<file path="src/rtl/serial_subtractor.sv">
// Bit-serial subtractor: diff = a - b - bin, one bit per clock LSB first, through a
// single full-subtractor cell with a registered borrow.
module serial_subtractor #(
  parameter int unsigned WIDTH = 8
) (
  input  logic             clk,
  input  logic             rst,
  input  logic             start,
  input  logic [WIDTH-1:0] a,
  input  logic [WIDTH-1:0] b,
  input  logic             bin,
  output logic             busy,
  output logic             done,
  output logic [WIDTH-1:0] diff,
  output logic             bout
);

  localparam int unsigned CntW = $clog2(WIDTH);

  typedef enum logic [1:0] {StIdle, StRun, StDone} state_e;

  state_e           state_q, state_d;
  logic [WIDTH-1:0] a_sr_q, a_sr_d;
  logic [WIDTH-1:0] b_sr_q, b_sr_d;
  // Holds the first WIDTH-1 result bits; the final bit is merged in on entry to StDone.
  logic [WIDTH-2:0] res_q, res_d;
  logic             br_q, br_d;
  logic [CntW-1:0]  cnt_q, cnt_d;
  logic [WIDTH-1:0] diff_q, diff_d;
  logic             bout_q, bout_d;

  logic             a0, b0, d_bit, br_next;
  logic [WIDTH-1:0] res_full;

  // Full-subtractor cell.
  always_comb begin
    a0       = a_sr_q[0];
    b0       = b_sr_q[0];
    d_bit    = a0 ^ b0 ^ br_q;
    br_next  = (~a0 & b0) | (~(a0 ^ b0) & br_q);
    res_full = {d_bit, res_q};
  end

  always_comb begin
    state_d = state_q;
    a_sr_d  = a_sr_q;
    b_sr_d  = b_sr_q;
    res_d   = res_q;
    br_d    = br_q;
    cnt_d   = cnt_q;
    diff_d  = diff_q;
    bout_d  = bout_q;

    unique case (state_q)
      StIdle, StDone: begin
        if (start) begin
          a_sr_d  = a;
          b_sr_d  = b;
          br_d    = bin;
          cnt_d   = '0;
          state_d = StRun;
        end else begin
          state_d = StIdle;
        end
      end
      StRun: begin
        a_sr_d = a_sr_q >> 1;
        b_sr_d = b_sr_q >> 1;
        res_d  = res_full[WIDTH-1:1];
        br_d   = br_next;
        if (cnt_q == CntW'(WIDTH - 1)) begin
          diff_d  = res_full;
          bout_d  = br_next;
          state_d = StDone;
        end else begin
          cnt_d = cnt_q + CntW'(1);
        end
      end
      default: state_d = StIdle;
    endcase
  end

  always_ff @(posedge clk) begin
    if (rst) begin
      state_q <= StIdle;
      a_sr_q  <= '0;
      b_sr_q  <= '0;
      res_q   <= '0;
      br_q    <= 1'b0;
      cnt_q   <= '0;
      diff_q  <= '0;
      bout_q  <= 1'b0;
    end else begin
      state_q <= state_d;
      a_sr_q  <= a_sr_d;
      b_sr_q  <= b_sr_d;
      res_q   <= res_d;
      br_q    <= br_d;
      cnt_q   <= cnt_d;
      diff_q  <= diff_d;
      bout_q  <= bout_d;
    end
  end

  assign busy = (state_q == StRun);
  assign done = (state_q == StDone);
  assign diff = diff_q;
  assign bout = bout_q;

endmodule

</file>
<file path="config.mk">
export PLATFORM = asap7
export DESIGN_NAME = serial_subtractor
export DESIGN_NICKNAME = d
export VERILOG_FILES = /design/src/rtl/serial_subtractor.sv
export SDC_FILE = /design/constraint.sdc
export NUM_CORES = 1
export LEC_CHECK = 0
export ABC_AREA = 1
export ABC_CLOCK_PERIOD_IN_PS = 170
export BUFFER_PORTS_ARGS = -buffer_cell BUFx2_ASAP7_75t_R
export CAP_MARGIN = 40
export CORE_ASPECT_RATIO = 0.75
export CORE_MARGIN = 0.75
export CORE_UTILIZATION = 50
export CORNER = BC
export CTS_BUF_LIST = BUFx8_ASAP7_75t_R
export CTS_CLUSTER_SIZE = 24
export DETAILED_ROUTE_END_ITERATION = 8
export PLACE_DENSITY = 0.75
export SLEW_MARGIN = 0
export SYNTH_ARGS = -nofsm -noshare
export SYNTH_HDL_FRONTEND = slang
export SYNTH_SLANG_ARGS = --single-unit
</file>
<file path="constraint.sdc">
# times in ps, capacitances in fF
create_clock -name clk -period 170 [get_ports clk]
set_clock_uncertainty 20 [all_clocks]
set_input_delay 25.5 -clock clk [delete_from_list [all_inputs] [get_ports clk]]
set_output_delay 25.5 -clock clk [all_outputs]
set_load 2 [all_outputs]
</file>
==> metrics, run 1 <==
outcome finished clean; Fmax 5940 MHz; routability cong. 0.552; post-synth cell types 22; Mapped Nets 220; most area-consuming cells after synthesis DFFHQNx1, AOI21x1, AOI22x1; DR WL/cell 1.37 microns; CTS tree done; top-area cell type share of the netlist area 42.2%; setup TNS 0 ps; RSZ-0062 raised after global routing yes; total grt overflow 0; clock tree buffer depth 2; most common cell after layout, fill and taps aside BUFx2; Arr. time, crit path 123 ps; MaxCap Viol Count 0; Cell Pwr Density 24300 nW/um^2; Slew @ Worst Pin 70.7 ps; Cells after Synth 199; Vias/cell 5.89; first-pass GRT wire length 759 microns; share of cells above drive strength 1 36.2%; I/O Pins 31; Die Area 76.7 sq um; H-tree levels 2; synthesis-to-finish area growth 30.2%; Worst Hold Margin 7.89 ps; initial drt markers 51; Final nets 296; Syn Area/Cell 0.132 sq um; Worst-Skew Late Latency 36 ps; crit path capture type primary output; crit share post-route 99.1%; CTS Sinks 38; row cnt 23; Yosys top cell by area DFFHQNx1; leak pwr 0.0206 uW; Die X 9.87 microns; CTS clk-pin slew, worst paths 12 ps; CP peak stage delay 42 ps; slowest stage cell, crit path DFFHQNx1; CP Launch Type flop; IO Port Bufs 30; Initial Utilization 50.8%; via count 1897; Worst EP required 125 ps; core area 51.6 sq um; CTS buffer count 5; Post-Synthesis Cell Area 26.2 sq um; most frequent cells in the layout BUFx2, DFFHQNx1, AOI21x1; DP HPWL 289 microns; Hold Path Class input port to flop; final WL 441 microns; Yosys warnings 1; cell chain of the critical path INVx2 -> NAND2x2 -> INVx5 -> BUFx6f; DRT Pass-1 Iters 3; sequential cell area fraction in the yosys report 42.2%; Vert. Die Dim 7.77 microns; Post-DRT Antenna Nets 0; all-layer global routing usage 7.69%; final setup violation count 0; crit path kind flop to primary output; fin. max-slew vios 0; largest net degree at the start of global routing 26; worst-path maximum fanout 3; Hold Vio Cnt, Final 0; Yosys reg bits 38; Fillers 287; Max VDD drop 9820 uV; Diodes inserted 0; vias in the first global route 1818; DRC 0; max_slew headroom 77.9%; min Tclk post-route 168 ps; Root Buffer BUFx8
## Yosys cell counts (all sizes together)
cell type	count
DFFHQN	38
INV	35
AOI21	34
NAND2	20
AOI22	14
BUF	13
OAI21	11
OR3	9
AO21	8
AND3	5
NOR2	4
OA21	4
AND2	2
FA	1
XOR2	1
## power by group
part           internal [uW]  switching [uW]  total, uW
sequential               366            12.2        378
combinational           77.0            94.8        172
clock                    163             118        280
total                    606             225        830
## per-stage QoR
step	instance area (sq um)	worst slack (ps)	utilization, %	total power, uW	cells
after floorplan	26.2	4.02	-	507	199
after global placement	30.2	9.22	58.5	536	278
after detailed placement	30.2	8.16	58.5	536	278
after CTS	34.1	-0.411	66.0	830	322
after global routing	34.2	-3.72	66.2	851	322
final	34.2	1.58	66.2	830	322
## logic make-up after synthesis
kind of cell,Yosys count,synth area share (%)
and+or+nand+nor,40,13.8
buffers and inverters,48,10.6
DFF,38,42.2
adders and majority gates,1,0.778
AOI/OAI and AO/OA,71,32.0
xor gates and xnor gates,1,0.611
## metal layers
metal | vias to the layer above | track usage, % | routed length (microns)
M7 | - | 0 | 0
M6 | 0 | 0 | 0
M5 | 0 | 3.11 | 19
M4 | 29 | 2.79 | 35
M3 | 92 | 14.0 | 203
M2 | 979 | 17.7 | 183
M1 | 797 | - | -
## state kept, by name (all words and copies together) (netlist names)
signal	count
a_sr_q	8
b_sr_q	8
res_q	7
state_q	2
bout	1
cnt_q	3
br_q	1
diff	8
## final timing paths
kind              startpoint         to  slack, ps  cells past startpoint
setup / recovery  state_q[0]       busy          2                      4
hold / removal          a[3]  a_sr_q[3]          8                      5
setup reg to reg  state_q[0]   cnt_q[1]          4                      7
hold reg to reg     res_q[2]   res_q[1]         17                      1
## timing repair
| item | 4_1_cts | 5_1_grt |
|---|---|---|
| setup buffers | 2 | 0 |
| pin swaps | 1 | 2 |
| gates resized for setup | 3 | 4 |
| hold buffers | 34 | 0 |
| hold endpoints to repair | 19 | 0 |
| endpoints found under the setup margin | 1 | 18 |
## critical path: cells and delay by family (launching register included)
family | cells | cell delay, ps
buffers and inverters | 3 | 30
and+or+nand+nor | 1 | 15
DFF | 1 | 42
## area by class of cell
class	instances	area, sq um	share of cell area, %
multi-input cells	113	12.4	36.3
inverters	35	1.62	4.74
clock inverters	2	0.102	0.299
well taps	46	1.34	3.92
flip-flops and latches	38	11.1	32.4
repair buffers	82	6.58	19.2
clock buffers	6	1.05	3.07
Note: power is estimated with default switching activity, not from simulation.
==> run 2: changes to the inputs <==
Settings changed: CTS_BUF_LIST BUFx8_ASAP7_75t_R to BUFx16f_ASAP7_75t_R.
==> run 2 against run 1 <==
Effect of this change:
- total power increased by 15%
- cell count fell by 5.6%
- routed wire length down 3.9%
- die area unchanged
- critical endpoint unchanged
- highest routed layer unchanged
==> metrics, run 2 (synthesized netlist as in run 1, its figures left out) <==
outcome finished clean; via count 1813 (-4.4%); Max VDD drop 11100 uV (+13%); Worst-Skew Late Latency 31 ps (-5 ps); DR WL/cell 1.39 microns (+1.8%); Diodes inserted 0 (unchanged); Comb pwr share 16.9% (-3.8 points); Die X 9.87 microns (unchanged); first-pass GRT wire length 726 microns (-4.3%); min Tclk post-route 165 ps (-3.24 ps); final WL 424 microns (-3.9%); I/O Pins 31 (unchanged); Int Pwr 711 uW (+17%); CTS tree done; CP Launch Type flop; crit path kind flop to primary output; clock tree buffer depth 2 (unchanged); DRC 0 (unchanged); sw frac 25.7% (-1.3 points); RSZ-0062 raised after global routing no; critical register-to-register path startpoint state_q[0]; Worst EP required 125 ps (about the same); fin. max-slew vios 0 (unchanged); sequential power share 39.8% (-5.8 points); initial drt markers 8 (-84%); Fmax 6050 MHz (+2.0%); Post-DRT Antenna Nets 0 (unchanged); Slew @ Worst Pin 72.1 ps (+1.46 ps); Clk network pwr share 43.3% (+9.6 points); area post-placement 30.2 sq um (unchanged); Arr. time, crit path 120 ps (-3 ps); Hold Path Class input port to flop; DRT Pass-1 Iters 2 (-1); max_slew headroom 77.5% (-0.46 points); FF-to-FF path depth 7 (unchanged); CTS buffer count 5 (unchanged); MaxCap Viol Count 0 (unchanged); vias in the first global route 1690 (-7.0%); total grt overflow 0 (unchanged); all-layer global routing usage 7.49% (-0.20 points); synthesis-to-finish area growth 27.3%; final setup violation count 0 (unchanged); share of cells above drive strength 1 31.8% (-4.4 points); Fillers 289 (+0.70%); worst-path maximum fanout 4 (+1); Hold Startpoint a[7]; Hold Vio Cnt, Final 0 (unchanged); Hold Path Stages 3 (-2); CTS Sinks 38 (unchanged); Cell Pwr Density 28700 nW/um^2 (+18%); setup TNS 0 ps (unchanged); leak pwr 0.0204 uW (-0.86%); DP HPWL 289 microns (unchanged); IO Port Bufs 30 (unchanged); Critical Path Source state_q[0]; row cnt 23 (unchanged); most frequent cells in the layout BUFx2, DFFHQNx1, AOI21x1; H-tree levels 2 (unchanged); Vert. Die Dim 7.77 microns (unchanged); Die Area 76.7 sq um (unchanged); crit path capture type primary output; core area 51.6 sq um (unchanged); crit share post-route 97.2% (-1.9 points); sw power 247 uW (+9.8%); Root Buffer BUFx16f; Initial Utilization 50.8% (unchanged); largest net degree at the start of global routing 26 (unchanged); most common cell after layout, fill and taps aside BUFx2; CTS clk-pin slew, worst paths 9 ps (-3 ps); Final nets 278 (-6.1%); cell area after layout 33.4 sq um (-2.2%); routability cong. 0.552 (unchanged); Vias/cell 5.96 (+1.2%)
-- run 2: final timing paths --
path               endpoint  slack [ps]
hold / removal    a_sr_q[7]         0.7
hold reg to reg    res_q[1]          17
setup reg to reg  b_sr_q[0]           7
setup / recovery       busy           5
-- run 2: repair_timing --
action	CTS	global route
gates resized for setup	2	2
endpoints found under the setup margin	1	17
setup buffers	2	2
pin swaps	0	2
hold buffers	14	0
hold endpoints to repair	14	0
-- run 2: power by group through the flow --
stage	registers [uW]	clock network (uW)	logic, uW
CTS	381	416	159
global placement	388	0	148
floorplan	388	0	118
global route	382	425	170
finish	381	415	162
detailed placement	388	0	148
-- run 2: metrics by stage --
| step | setup WS (ps) | instances | utilization (%) | hold slack (ps) | power [uW] |
|---|---|---|---|---|---|
| detailed placement | 8.16 | 278 | 58.5 | 17.9 | 536 |
| global route | 0.608 | 304 | 64.7 | 1.11 | 977 |
| floorplan | 4.02 | 199 | - | 9.23 | 507 |
| CTS | 1.18 | 302 | 64.3 | 0.567 | 956 |
| global placement | 9.22 | 278 | 58.5 | 17.9 | 536 |
| finish | 4.82 | 304 | 64.7 | 0.689 | 958 |
-- run 2: worst max-delay path, cell delays in order (launching register included) --
cell and delay, ps:
DFFHQNx1 40, INVx2 10, NAND2x2 17, INVx5 7, BUFx3 14
-- run 2: final cells by class --
type | instances | area [sq um] | share of cell area, %
inverter | 35 | 1.62 | 4.84
tap | 46 | 1.34 | 4.01
multi-input combinational | 113 | 12.4 | 37.0
clock buffer | 5 | 1.60 | 4.80
clock inverter | 3 | 0.160 | 0.480
sequential | 38 | 11.1 | 33.2
timing repair buffer | 64 | 5.23 | 15.7
-- run 2: per-layer routing --
metal | GRT usage, % | wire length (microns) | part of all wire, %
M2 | 18.2 | 179 | 42
M3 | 12.9 | 190 | 45
M4 | 2.47 | 35 | 8.3
M5 | 3.22 | 18 | 4.2
M6 | 0 | 0 | 0
M7 | 0 | 0 | 0
==> run 3: changes to the inputs <==
Settings changed: ABC_CLOCK_PERIOD_IN_PS 170 to 150.
Clock period 170 ps to 150 ps, I/O delays scaled along.
==> run 3 against run 2 <==
Effect of this change:
- the flow now finishes with violations (negative setup slack)
- critical path depth up 2
- sequential share of layout area down 3.1 points
- clock power up 18%
- critical endpoint is now b_sr_q[7]
- largest power group unchanged
==> metrics, run 3 (synthesized netlist as in run 1, its figures left out) <==
outcome finished, violations left; failing checks negative setup slack; fin. max-slew vios 0 (unchanged); Cell Pwr Density 31200 nW/um^2 (+8.7%); CP Launch Type flop; synthesis-to-finish area growth 40.5%; row cnt 23 (unchanged); Worst EP required 152 ps (+28 ps); first-pass GRT wire length 818 microns (+13%); CP peak stage delay 42 ps (+2 ps); DP Cell Count 293 (+5.4%); Hold Vio Cnt, Final 0 (unchanged); Vias/cell 5.79 (-2.8%); most used cell along the critical path BUFx3; Slew @ Worst Pin 55.4 ps (-16.7 ps); min Tclk post-route 169 ps; Fmax 5930 MHz; DR WL/cell 1.36 microns (-2.3%); final WL 458 microns (+8.0%); Comb pwr share 19.7% (+2.8 points); cell chain of the critical path INVx2 -> NAND2x2 -> BUFx3 -> BUFx3 -> AND3x1 -> OA21x2; IO Port Bufs 30 (unchanged); via count 1947 (+7.4%); CTS tree done; total power 1150 uW (+20%); Final nets 310 (+12%); Initial Utilization 50.8% (unchanged); crit path kind flop to flop; MaxCap Viol Count 0 (unchanged); max_slew headroom 82.7% (+5.2 points); slowest stage cell, crit path DFFHQNx2; sequential power share 37.6% (-2.2 points); H-tree levels 2 (unchanged); worst-path maximum fanout 5 (+1); Root Buffer BUFx16f; Arr. time, crit path 171 ps (+51 ps); DP HPWL 325 microns (+13%); Die X 9.87 microns (unchanged); Final Non-Filler Cells 336 (+11%); sw frac 26.5% (+0.71 points); final setup violation count 39 (+39); Clk network pwr share 42.7% (-0.6 points); Max VDD drop 12700 uV (+15%); Worst-Skew Late Latency 32 ps (about the same); Int Pwr 845 uW (+19%); total grt overflow 0 (unchanged); all-layer global routing usage 8.36% (+0.87 points); area post-placement 31.9 sq um (+5.6%); Vert. Die Dim 7.77 microns (unchanged); critical path buffer and inverter count 3 (unchanged); most frequent cells in the layout BUFx2, DFFHQNx1, AOI21x1; CTS buffer count 5 (unchanged); largest net degree at the start of global routing 20 (-23%); core area 51.6 sq um (unchanged); I/O Pins 31 (unchanged); CTS Sinks 38 (unchanged); PnR worst setup slack -18.8 ps (-23.6 ps); Diodes inserted 0 (unchanged); share of cells above drive strength 1 41.7% (+9.9 points); initial drt markers 16 (+8); Hold Path Class input port to flop; crit share post-route 113%; Die Area 76.7 sq um (unchanged); RSZ-0062 raised after global routing yes; vias in the first global route 1962 (+16%); crit path capture type flop; routability cong. 0.530 (-4.0%); sw power 304 uW (+23%); DRC 0 (unchanged); Fillers 253 (-12%); leak pwr 0.0237 uW (+16%); Post-DRT Antenna Nets 0 (unchanged); critical path's top delay family buffers and inverters; Worst Hold Margin 0.869 ps (+0.180 ps); cell area after layout 36.9 sq um (+10%); DRT Pass-1 Iters 3 (+1); most common cell after layout, fill and taps aside BUFx2; clock tree buffer depth 2 (unchanged); CTS clk-pin slew, worst paths 8 ps (about the same)
==> run 3: worst min-delay path, delay by kind of cell <==
kind                   cells  cell delay [ps]
AOI/OAI and AO/OA          2               21
buffers and inverters      1               12
and+or+nand+nor            1                7
==> run 3: per-layer routing <==
layer / vias to the layer above / global-route usage (%) / wire length (microns) / part of all wire (%)
M1: 825 / - / - / -
M3: 79 / 15.9 / 225 / 49
M4: 23 / 3.53 / 31 / 6.8
M5: 0 / 2.65 / 12 / 2.6
M2: 1020 / 18.6 / 188 / 41
M7: - / 0 / 0 / 0
M6: 0 / 0 / 0 / 0
==> run 3: area by class of cell <==
cell class / instances / area (sq um) / share of cell area, %
Tap cell: 46 / 1.34 / 3.64
Clock inverter: 3 / 0.248 / 0.672
Inverter: 35 / 1.65 / 4.47
Sequential cell: 38 / 11.1 / 30.1
Clock buffer: 5 / 1.60 / 4.35
Multi-Input combinational cell: 113 / 12.6 / 34.0
Timing Repair Buffer: 96 / 8.38 / 22.7
==> run 3: stage by stage <==
| step | worst slack [ps] | utilization, % | setup TNS (ps) |
|---|---|---|---|
| after floorplan | -11.2 | - | -293 |
| after global placement | -6.75 | 61.7 | -130 |
| after detailed placement | -10.8 | 61.7 | -181 |
| after CTS | -19.3 | 70.8 | -512 |
| after global routing | -23.6 | 71.4 | -757 |
| final | -18.8 | 71.4 | -562 |
==> run 3: what timing repair did <==
item                                    CTS  global route
pin swaps                                 1             1
endpoints found under the setup margin   36            40
hold buffers                             31             0
resized for setup                         9             5
endpoints found under the hold margin    18             0
setup buffers                             3             1
==> run 3: path summary, 6_finish.rpt <==
check | end | from | slack (ps) | cells past startpoint
hold reg to reg | res_q[0] | res_q[1] | 17 | 1
setup reg to reg | b_sr_q[7] | state_q[0] | -19 | 6
setup / recovery | b_sr_q[7] | state_q[0] | -19 | 6
hold / removal | a_sr_q[2] | a[2] | 0.9 | 4
==> run 3: power by group through the flow <==
stage | clock network (uW) | logic [uW] | registers [uW]
after floorplan | 0 | 140 | 441
after global placement | 0 | 193 | 440
final | 490 | 227 | 432
after detailed placement | 0 | 195 | 440
after global routing | 508 | 238 | 432
after CTS | 491 | 223 | 432
